### src/rtl/csr_counter_unit.sv
// Machine counter CSRs (mcycle, minstret, mcountinhibit): combinational decode/read at write-back,
// write commit and counter updates on the same rising edge; no backpressure, one op per cycle.
module csr_counter_unit #(
   parameter int         CNT_W       = 64,
   parameter logic [2:0] INHIBIT_RST = 3'b000
) (
   input  logic             clk,
   input  logic             rst_n,
   input  logic             wb_valid,
   input  logic [31:0]      wb_instr,
   input  logic [31:0]      wb_rs1_val,
   input  logic             instr_retire,
   output logic [CNT_W-1:0] cycle_cnt,
   output logic [CNT_W-1:0] instret_cnt,
   output logic             csr_hit,
   output logic [31:0]      csr_rdata,
   output logic             csr_illegal
);

   localparam logic [6:0]  OPC_SYSTEM  = 7'b1110011;
   localparam logic [11:0] A_MCYCLE    = 12'hB00;
   localparam logic [11:0] A_MCYCLEH   = 12'hB80;
   localparam logic [11:0] A_MINSTRET  = 12'hB02;
   localparam logic [11:0] A_MINSTRETH = 12'hB82;
   localparam logic [11:0] A_MCNTINH   = 12'h320;
   localparam logic [11:0] A_CYCLE     = 12'hC00;
   localparam logic [11:0] A_CYCLEH    = 12'hC80;
   localparam logic [11:0] A_INSTRET   = 12'hC02;
   localparam logic [11:0] A_INSTRETH  = 12'hC82;

   logic [CNT_W-1:0] mcycle_q;
   logic [CNT_W-1:0] minstret_q;
   logic             cy_inh_q;
   logic             ir_inh_q;

   logic [2:0]  funct3;
   logic [4:0]  rs1_fld;
   logic [11:0] csr_addr;
   logic        is_csr;
   logic        wr_intent;
   logic        mapped;
   logic        commit;
   logic [31:0] src_val;
   logic [31:0] old_val;
   logic [31:0] new_val;

   assign funct3    = wb_instr[14:12];
   assign rs1_fld   = wb_instr[19:15];
   assign csr_addr  = wb_instr[31:20];
   // funct3 000 and 100 are not CSR ops: both have funct3[1:0] == 0
   assign is_csr    = (wb_instr[6:0] == OPC_SYSTEM) && (funct3[1:0] != 2'b00);
   assign wr_intent = (funct3[1:0] == 2'b01) || (rs1_fld != 5'd0);
   assign src_val   = funct3[2] ? {27'b0, rs1_fld} : wb_rs1_val;

   always_comb begin
      mapped  = 1'b1;
      old_val = '0;
      case (csr_addr)
         A_MCYCLE,   A_CYCLE:    old_val = mcycle_q[31:0];
         A_MCYCLEH,  A_CYCLEH:   old_val = mcycle_q[CNT_W-1:32];
         A_MINSTRET, A_INSTRET:  old_val = minstret_q[31:0];
         A_MINSTRETH, A_INSTRETH: old_val = minstret_q[CNT_W-1:32];
         A_MCNTINH:              old_val = {29'b0, ir_inh_q, 1'b0, cy_inh_q};
         default:                mapped  = 1'b0;
      endcase
   end

   always_comb begin
      new_val = old_val & ~src_val;
      case (funct3[1:0])
         2'b01:   new_val = src_val;
         2'b10:   new_val = old_val | src_val;
         default: new_val = old_val & ~src_val;
      endcase
   end

   // 0xCxx user aliases are read-only
   assign csr_hit     = is_csr && mapped;
   assign csr_illegal = is_csr && (!mapped || (wr_intent && (csr_addr[11:8] == 4'hC)));
   assign csr_rdata   = csr_hit ? old_val : 32'd0;
   assign commit      = wb_valid && csr_hit && wr_intent && !csr_illegal;

   always_ff @(posedge clk or negedge rst_n) begin
      if (!rst_n) begin
         mcycle_q   <= '0;
         minstret_q <= '0;
         cy_inh_q   <= INHIBIT_RST[0];
         ir_inh_q   <= INHIBIT_RST[2];
      end else begin
         if (commit && csr_addr == A_MCYCLE)
            mcycle_q[31:0] <= new_val;
         else if (commit && csr_addr == A_MCYCLEH)
            mcycle_q[CNT_W-1:32] <= new_val;
         else if (!cy_inh_q)
            mcycle_q <= mcycle_q + CNT_W'(1);

         // a CSR write to minstret suppresses its own retire increment
         if (commit && csr_addr == A_MINSTRET)
            minstret_q[31:0] <= new_val;
         else if (commit && csr_addr == A_MINSTRETH)
            minstret_q[CNT_W-1:32] <= new_val;
         else if (instr_retire && !ir_inh_q)
            minstret_q <= minstret_q + CNT_W'(1);

         if (commit && csr_addr == A_MCNTINH) begin
            cy_inh_q <= new_val[0];
            ir_inh_q <= new_val[2];
         end
      end
   end

   assign cycle_cnt   = mcycle_q;
   assign instret_cnt = minstret_q;

endmodule

### config.mk
export PLATFORM = asap7
export DESIGN_NAME = csr_counter_unit
export DESIGN_NICKNAME = d
export VERILOG_FILES = /design/src/rtl/csr_counter_unit.sv
export SDC_FILE = /design/constraint.sdc
export NUM_CORES = 1
export LEC_CHECK = 0
export CAP_MARGIN = 20
export CELL_PAD_IN_SITES_DETAIL_PLACEMENT = 0
export CELL_PAD_IN_SITES_GLOBAL_PLACEMENT = 2
export CORE_UTILIZATION = 38
export CORNER = WC
export CTS_BUF_LIST = BUFx2_ASAP7_75t_R BUFx4_ASAP7_75t_R BUFx8_ASAP7_75t_R
export DETAILED_ROUTE_END_ITERATION = 12
export DONT_BUFFER_PORTS = 1
export PLACE_DENSITY_LB_ADDON = 0.1
export SLEW_MARGIN = 10
export SYNTH_ARGS = -nofsm -noshare
export SYNTH_HDL_FRONTEND = slang
export SYNTH_SLANG_ARGS = --single-unit
export TNS_END_PERCENT = 100
### constraint.sdc
# times in ps, capacitances in fF
create_clock -name clk -period 720 [get_ports clk]
set_input_delay 36 -clock clk [delete_from_list [all_inputs] [get_ports clk]]
set_output_delay 36 -clock clk [all_outputs]
set_load 0.5 [all_outputs]
==> results of run 1 <==
area by class of cell:
cell class              count  area (um^2)
clock buffers              21         3.47
clock inverters            11        0.744
fillers                  2517          260
inverters                 178         7.81
multi-input cells        1016          108
flip-flops and latches    130         49.3
well taps                 156         4.55
tie cells                 130         5.69
repair buffers             94         7.93
final timing paths:
path                                 startpoint               to  slack, ps  cells after the start
max in group asynchronous                 rst_n    cycle_cnt[47]        512                      6
worst min-delay path                      rst_n   instret_cnt[6]         12                      4
worst min register to register  instret_cnt[51]  instret_cnt[51]         92                      1
worst max register to register     cycle_cnt[3]    cycle_cnt[27]         15                      8
min in group clk                 wb_rs1_val[25]  instret_cnt[57]         13                      3
worst max-delay path               cycle_cnt[3]    cycle_cnt[27]         15                      8
routing by layer:
metal / global-route usage, % / vias up / wire length, um
M4: 6.75 / 249 / 894
M7: 0 / - / 0
M1: - / 5399 / -
M2: 34.3 / 9463 / 2580
M6: 0 / 0 / 0
M3: 30.2 / 1338 / 3360
M5: 4.94 / 4 / 357
power by group through the flow:
stage               sequential (uW)  clock (uW)  combinational, uW
floorplan                       112           0               26.3
global placement                112           0               29.2
detailed placement              112           0               29.3
CTS                             110         147               34.2
global route                    109         154               37.6
finish                          110         147               36.2
critical path: stages, from the launching register on:
cell and delay [ps]:
DFFASRHQNx1 101, OR5x2 95, OR5x1 98, OR3x2 74, OR3x1 63, OR5x1 91, OR4x1 70, XNOR2x1 36
AO222x2 64
placed cells by master (no fill, tap or decap), types with 4 or more instances in the layout:
cell type    netlist  routed
AOI211x1           5       5
DFFASRHQNx1      130     130
BUFx3              2       4
BUFx8              0      20
OA211x2           19      19
INVx2              1       8
AND2x2            52      52
OR4x1             60      60
OAI21x1           44      44
AND5x1             6       6
OR2x2             38      38
OR3x1            103     103
OR2x4              4       4
XNOR2x2           24      24
AOI22x1           15      15
AOI21x1           29      29
NAND2x1           39      39
AO32x1            41      41
NOR3x1            11      11
TIEHIx1            1     130
AO21x1           194     194
OAI22x1           17      17
AND3x1            34      34
AND4x1            12      12
AO31x2             7       7
OR5x1             25      25
AO221x1           12      12
AO22x1            34      34
OA21x2            73      73
BUFx2             99      84
AOI221x1           5       5
INVx1            177     176
NOR2x1            67      67
AO222x2           14      14
OA222x2           12      12
cell families (layout without fill, tap and decap cells):
family	count (synthesis)	after routing
compound gates	532	532
simple gates	458	458
buf+inv	283	304
flops	130	130
xor+xnor	26	26
other cells	1	130
registers in the layout, summed over array words and instances (netlist names):
register	cells
cycle_cnt	64
instret_cnt	64
cy_inh_q	1
ir_inh_q	1
per-stage QoR:
stage | instances | hold WS [ps] | util (%) | total power [uW]
2_1_floorplan | 1559 | 7.75 | - | 138
5_1_grt | 1736 | 4.27 | 41.9 | 301
3_3_place_gp | 1687 | 11.4 | 40.5 | 141
4_1_cts | 1732 | 0.00480 | 41.7 | 291
3_5_place_dp | 1687 | 12.5 | 40.5 | 142
6_report | 1736 | 11.8 | 41.9 | 292
==> impl_metrics.py, run 1 <==
metrics = {
    "floorplan": {
        "initial_core_util_pct": 38.7,
        "fp.dieArea_um2": 545,
        "rows": 78,
        "fp.dieH_um": 23.4,
        "core-area_um2": 448,
        "io_pins": 230,
        "die_x_um": 23.4,
    },
    "critical_path": {
        "crit_path_max_fanout": 4,
        "cp.arrival_ps": 793,
        "start_kind": "flop",
        "end_kind": "flop",
        "critical_path_class": "reg2reg",
        "required_ps": 807,
    },
    "yosys": {
        "yosysSeqAreaShare_pct": 28.4,
        "synth_compound_area_share_pct": 35.1,
        "syn_area_um2": 173,
        "synthFlopType": "DFFASRHQNx1",
        "synthAdderAreaFrac_pct": 0,
        "netlist-cell-type-count": 48,
        "async_flop_share_pct": 100,
        "ys_warn_count": 1,
        "synth_area_leaders": "DFFASRHQNx1 (28%), AO21x1 (9.8%), OR3x1 (5.2%), INVx1 (4.5%), OA21x2 (4.3%)",
        "synth_top_cell_by_area": "DFFASRHQNx1",
        "synth_top_area_share_pct": 28.4,
        "synth_area_per_cell_um2": 0.121,
        "synth_common_cells": "AO21x1 (194), INVx1 (177), DFFASRHQNx1 (130)",
        "synth_comb_area_leader": "compound AO/OA/AOI/OAI gates",
        "synth_seq_cells": 130,
        "postSynthCellCount": 1430,
        "post-synth-top-count-cell": "AO21x1",
        "synth_xor_area_share_pct": 2.42,
        "synthSimpleGateAreaFrac_pct": 24.9,
    },
    "placement": {
        "pre_cts_ws_ps": 29.6,
        "place_area_um2": 182,
        "post-dp-hpwl_um": 5670,
        "gp_congestion": 0.655,
        "io_buffers": 0,
    },
    "sta": {
        "rsz0062_at_grt": "no",
        "clock_skew_ps": 6.63,
        "drv_slew": 0,
        "max_freq_ghz": 1.42,
        "worstMarginPinSlew_ps": 228,
        "period_share_pct": 97.9,
        "fin_crit_ps": 705,
        "hold_viol_final": 0,
        "finalSetupTns_ps": 0,
        "setup_viol": 0,
        "relSlewSlack_pct": 28.8,
        "setup_ws_ps": 14.9,
    },
    "layout": {
        "area_growth_syn_to_layout_pct": 8.33,
        "fin_area_um2": 188,
        "diodes": 0,
        "fin_nets": 1635,
        "drive_gt1_share_pct": 24.6,
    },
    "pwr": {
        "pwr_density_cell_nw_per_um2": 1560,
        "p_comb_share_pct": 12.4,
        "power_leakage_uw": 2.17,
        "share_seq_of_total_power_pct": 37.5,
        "p_int_uw": 196,
        "ir_drop_v": 0.00129,
        "p_sw_uw": 94.0,
        "clkPwrFrac_pct": 50.1,
        "netSwitchingFraction_pct": 32.2,
    },
    "global_routing": {
        "gr-total-overflow": 0,
        "grt_use_total_pct": 15.5,
        "grt_max_degree": 126,
        "grt_pass1_vias": 13400,
        "grt_pass1_wl_um": 9660,
    },
    "detailed_routing": {
        "ant_nets": 0,
        "route.detailed.drc": 0,
        "drt_iter0_markers": 370,
        "dr.pass1.iters": 4,
        "routed_wl_um": 7190,
        "vias": 16500,
        "wl_per_cell_um": 4.14,
        "via_per_inst": 9.48,
    },
    "clock_tree": {
        "htreeDepth": 4,
        "cts_sinks": 130,
        "path_clk_slew_ps": 23,
        "holdBufCountCts": 13,
        "clk_latency_ps": 99,
        "cts_max_path_buffers": 2,
        "cts_tree": "built",
        "cts_root_buf": "BUFx8",
        "cts_setup_buffers": 0,
        "cts_buffers": 17,
    },
    "min_path": {
        "hp-class": "in2async",
    },
    "run": {
        "maxCapViolations": 0,
    },
    "outcome": {
        "status": "completed",
    },
}
No activity file was read; power rests on OpenSTA's default activity.
==> run 2, diff against run 1 <==
==> constraint.sdc (replaced) <==
# times in ps, capacitances in fF
create_clock -name clk -period 720 [get_ports clk]
set_input_delay 72 -clock clk [delete_from_list [all_inputs] [get_ports clk]]
set_output_delay 72 -clock clk [all_outputs]
set_load 0.5 [all_outputs]
==> run 2 against run 1 <==
Effect of this change: die area did not move; design area barely moved; critical path depth did not move; global-route usage barely moved; power rose by 2.0%; cell count fell by 0.23%; clock skew fell by 0.71 ps; sequential share of layout area barely moved; maximum frequency rose by 1.2%; clock-buffer cell count rose by 2.
==> impl_metrics.py, run 2 (synthesis gave the netlist of run 1 again) <==
metrics = {
    "clock_tree": {
        "cts_root_buf": "BUFx8",
        "cts_tree": "built",
        "cts_sinks": 130,
        "htreeDepth": 4,
        "cts_buffers": 17,
        "clk_latency_ps": 98,
        "cts_max_path_buffers": 2,
        "path_clk_slew_ps": 24,
    },
    "layout": {
        "diodes": 0,
        "mostFrequentLayoutCells": "AO21x1 (194), INVx1 (176), DFFASRHQNx1 (130), TIEHIx1 (130), OR3x1 (103)",
        "drive_gt1_share_pct": 24.4,
        "area_growth_syn_to_layout_pct": 8.29,
        "final_common_cell": "AO21x1",
        "fin_nets": 1631,
    },
    "critical_path": {
        "critPathMaxStageDelay_ps": 101,
        "path_buf_inv": 0,
        "critical_path_class": "reg2reg",
        "crit_path_max_fanout": 4,
        "cp_cell_sequence": "OR5x2 > OR5x1 > OR3x2 > OR3x1 > OR5x1 > OR4x1 > XNOR2x1 > AO222x2",
        "cp.arrival_ps": 785,
        "cpMostUsedCell": "OR5x1",
        "required_ps": 808,
        "cpLargestDelayFamily": "simple AND/OR/NAND/NOR gates",
        "start_kind": "flop",
        "end_kind": "flop",
        "slowest_stage": "DFFASRHQNx1",
    },
    "sta": {
        "relSlewSlack_pct": 30.0,
        "finalSetupTns_ps": 0,
        "rsz0062_at_grt": "no",
        "worstMarginPinSlew_ps": 224,
        "max_freq_ghz": 1.44,
        "fin_crit_ps": 697,
        "clock_skew_ps": 5.92,
        "drv_slew": 0,
        "setup_viol": 0,
        "hold_viol_final": 0,
        "period_share_pct": 96.8,
    },
    "global_routing": {
        "grt_max_degree": 131,
        "grt_pass1_vias": 13400,
        "grt_pass1_wl_um": 9660,
        "gr-total-overflow": 0,
        "grt_use_total_pct": 15.5,
    },
    "detailed_routing": {
        "via_per_inst": 9.46,
        "dr.pass1.iters": 4,
        "vias": 16400,
        "route.detailed.drc": 0,
        "wl_per_cell_um": 4.15,
        "drt_iter0_markers": 419,
        "routed_wl_um": 7190,
        "ant_nets": 0,
    },
    "pwr": {
        "power_uw": 298,
        "ir_drop_v": 0.00135,
        "pwr_density_cell_nw_per_um2": 1590,
        "power_leakage_uw": 2.18,
    },
    "floorplan": {
        "rows": 78,
        "core-area_um2": 448,
        "fp.dieArea_um2": 545,
        "fp.dieH_um": 23.4,
        "initial_core_util_pct": 38.7,
        "io_pins": 230,
        "die_x_um": 23.4,
    },
    "placement": {
        "gp_congestion": 0.661,
        "post-dp-hpwl_um": 5690,
        "io_buffers": 0,
    },
    "outcome": {
        "status": "completed",
    },
    "min_path": {
        "hp-class": "in2async",
    },
    "run": {
        "maxCapViolations": 0,
    },
}
==> run 2: cell types whose count changed in the layout (fill, tap and decap cells not counted) <==
cell | before | now
INVx5 | 0 | 1
BUFx5 | 2 | 1
BUFx2 | 84 | 81
INVx2 | 8 | 6
BUFx8 | 20 | 22
INVx3 | 3 | 2
==> run 2: layer usage <==
layer / global-route usage, % / wire length (um) / vias up
M1: - / - / 5390
M7: 0 / 0 / -
M5: 4.61 / 345 / 0
M2: 34.3 / 2530 / 9309
M4: 7.30 / 969 / 274
M3: 30.2 / 3350 / 1414
M6: 0 / 0 / 0
==> run 2: worst reg2reg max path, delay by kind of cell, from the launching register on <==
family                    cells  stage delay (ps)
AOI/OAI and AO/OA             1               63
DFF                           1              101
xor gates and xnor gates      1               34
and+or+nand+nor               6              489
==> run 2: area by class of cell <==
| type | count | area (um^2) |
|---|---|---|
| fillers | 2456 | 260 |
| clock buffers | 23 | 3.82 |
| multi-input cells | 1016 | 108 |
| clock inverters | 9 | 0.656 |
| repair buffers | 90 | 7.60 |
| flip-flops and latches | 130 | 49.3 |
| well taps | 156 | 4.55 |
| tie cells | 130 | 5.69 |
| inverters | 178 | 7.81 |
==> run 2: worst paths after layout <==
check / startpoint / to / slack, ps / cells after the start
setup / recovery: cycle_cnt[3] / cycle_cnt[27] / 23 / 8
hold / removal: rst_n / instret_cnt[0] / 28 / 3
setup reg to reg: cycle_cnt[3] / cycle_cnt[27] / 23 / 8
hold reg to reg: instret_cnt[51] / instret_cnt[51] / 92 / 1
max in group asynchronous: rst_n / cycle_cnt[46] / 501 / 5
min in group clk: wb_rs1_val[17] / cycle_cnt[17] / 33 / 3
==> run 2: report_power, final <==
group | internal [uW] | switching [uW]
clock network | 82.6 | 70.8
registers | 109 | 0.0618
logic | 10.6 | 22.6
==> run 2: what timing repair did <==
action,in CTS,in global routing
endpoints found under the hold margin,130,48
hold buffers,1,3
setup buffers,0,0
==> run 2: per-stage QoR <==
| stage | std cells | utilization (%) | area (um^2) | setup slack (ps) | hold slack, ps |
|---|---|---|---|---|---|
| 6_report | 1732 | 41.9 | 188 | 23.3 | 28.0 |
| 5_1_grt | 1732 | 41.9 | 188 | 15.0 | 23.9 |
| 4_1_cts | 1727 | 41.7 | 187 | 29.3 | 6.29 |
| 3_5_place_dp | 1694 | 40.6 | 182 | 35.2 | 46.5 |
| 3_3_place_gp | 1694 | 40.6 | 182 | 34.8 | 49.1 |
| 2_1_floorplan | 1559 | - | 179 | 7.11 | 43.8 |
==> run 3, diff against run 2 <==
--- a/config.mk
+++ b/config.mk
@@ -13,7 +13,7 @@
 export CTS_BUF_LIST = BUFx2_ASAP7_75t_R BUFx4_ASAP7_75t_R BUFx8_ASAP7_75t_R
 export DETAILED_ROUTE_END_ITERATION = 12
 export DONT_BUFFER_PORTS = 1
-export PLACE_DENSITY_LB_ADDON = 0.1
+export PLACE_DENSITY_LB_ADDON = 0.08
 export SLEW_MARGIN = 10
 export SYNTH_ARGS = -nofsm -noshare
 export SYNTH_HDL_FRONTEND = slang
==> run 3 against run 2 <==
Effect of this change: first-iteration DRC count is 8.8% higher; non-clock buffer count down 3; critical endpoint unchanged; power is 1.7% higher; highest routed layer is now M6.
==> impl_metrics.py, run 3 (synthesis gave the netlist of run 1 again) <==
metrics = {
    "outcome": {
        "status": "completed",
    },
    "clock_tree": {
        "cts_tree": "built",
        "htreeDepth": 4,
        "clk_latency_ps": 99,
        "path_clk_slew_ps": 23,
        "cts_max_path_buffers": 2,
        "cts_sinks": 130,
        "cts_buffers": 17,
        "holdBufCountCts": 1,
        "cts_setup_buffers": 0,
        "cts_root_buf": "BUFx8",
    },
    "critical_path": {
        "critical_path_class": "reg2reg",
        "r2r_start": "cycle_cnt[3]",
        "ff2ff_setup_slack_ps": 20,
        "required_ps": 808,
        "cp.arrival_ps": 788,
        "crit_path_max_fanout": 4,
        "end_kind": "flop",
        "start_kind": "flop",
        "crit_start": "cycle_cnt[3]",
    },
    "global_routing": {
        "grt_use_total_pct": 15.7,
        "grt_max_degree": 131,
        "grt_pass1_wl_um": 9730,
        "gr-total-overflow": 0,
        "grt_pass1_vias": 13300,
    },
    "detailed_routing": {
        "drt_iter0_markers": 456,
        "vias": 16500,
        "via_per_inst": 9.52,
        "wl_per_cell_um": 4.19,
        "dr.pass1.iters": 6,
        "routed_wl_um": 7250,
        "ant_nets": 0,
        "route.detailed.drc": 0,
    },
    "floorplan": {
        "initial_core_util_pct": 38.7,
        "core-area_um2": 448,
        "io_pins": 230,
        "rows": 78,
        "die_x_um": 23.4,
        "fp.dieH_um": 23.4,
        "fp.dieArea_um2": 545,
    },
    "layout": {
        "regArea_um2": 49.3,
        "drive_gt1_share_pct": 24.2,
        "fin_area_um2": 188,
        "fin_nets": 1628,
        "multiInputGateArea_um2": 108,
        "area_growth_syn_to_layout_pct": 8.26,
        "diodes": 0,
        "mostFrequentLayoutCells": "AO21x1 (194), INVx1 (176), DFFASRHQNx1 (130), TIEHIx1 (130), OR3x1 (103)",
        "final_common_cell": "AO21x1",
        "fillers": 2477,
        "final_core_util_pct": 41.9,
    },
    "placement": {
        "post-dp-hpwl_um": 5700,
        "place_area_um2": 182,
        "gp_congestion": 0.657,
        "io_buffers": 0,
    },
    "min_path": {
        "hp-class": "in2async",
    },
    "sta": {
        "finalSetupTns_ps": 0,
        "period_share_pct": 97.2,
        "setup_viol": 0,
        "fin_crit_ps": 700,
        "holdWs_ps": 25.2,
        "relSlewSlack_pct": 23.6,
        "clock_skew_ps": 6.03,
        "worstMarginPinSlew_ps": 245,
        "max_freq_ghz": 1.43,
        "drv_slew": 0,
        "hold_viol_final": 0,
        "rsz0062_at_grt": "no",
    },
    "pwr": {
        "ir_drop_v": 0.00127,
        "pwr_density_cell_nw_per_um2": 1620,
        "power_leakage_uw": 2.18,
        "power_uw": 303,
    },
    "run": {
        "maxCapViolations": 0,
    },
}
[run 3: cell types whose count changed in the layout (fill, tap and decap cells not counted), sizes merged]
cell and delta:
BUF +2, INV -5
[run 3: layer usage]
| layer | track usage (%) | wire length, um |
|---|---|---|
| M2 | 33.6 | 2550 |
| M3 | 30.5 | 3360 |
| M4 | 8.03 | 967 |
| M5 | 4.78 | 362 |
| M6 | 0.0346 | 9 |
| M7 | 0 | 0 |
[run 3: final timing paths]
kind,end,cells after the start
hold reg to reg,instret_cnt[51],1
max in group asynchronous,cycle_cnt[6],5
setup reg to reg,cycle_cnt[27],8
hold / removal,instret_cnt[42],3
setup / recovery,cycle_cnt[27],8
min in group clk,cycle_cnt[17],3
[run 3: layout make-up]
type	instances	area share, %
tap	156	2.42
sequential	130	26.3
tie	130	3.03
multi-input combinational	1016	57.7
timing repair buffer	87	3.89
clock buffer	28	2.39
inverter	178	4.17
clock inverter	4	0.124
[run 3: power by group]
part	internal, uW	total (uW)	switching [uW]
registers	109	110	0.0630
clock network	92.9	159	65.6
logic	10.6	35.0	22.6
total	213	303	88.2
[run 3: critical path: stages (launching register included)]
cell and delay (ps):
DFFASRHQNx1 100, OR5x2 95, OR5x1 96, OR3x2 75, OR3x1 65, OR5x1 89
OR4x1 70, XNOR2x1 35, AO222x2 63
[run 3: stage by stage]
stage                     std cells  worst slack [ps]
after global placement         1691              31.9
after detailed placement       1691              28.5
final                          1729              20.1
after CTS                      1724              21.8
after global routing           1729              10.7
after floorplan                1559              7.11
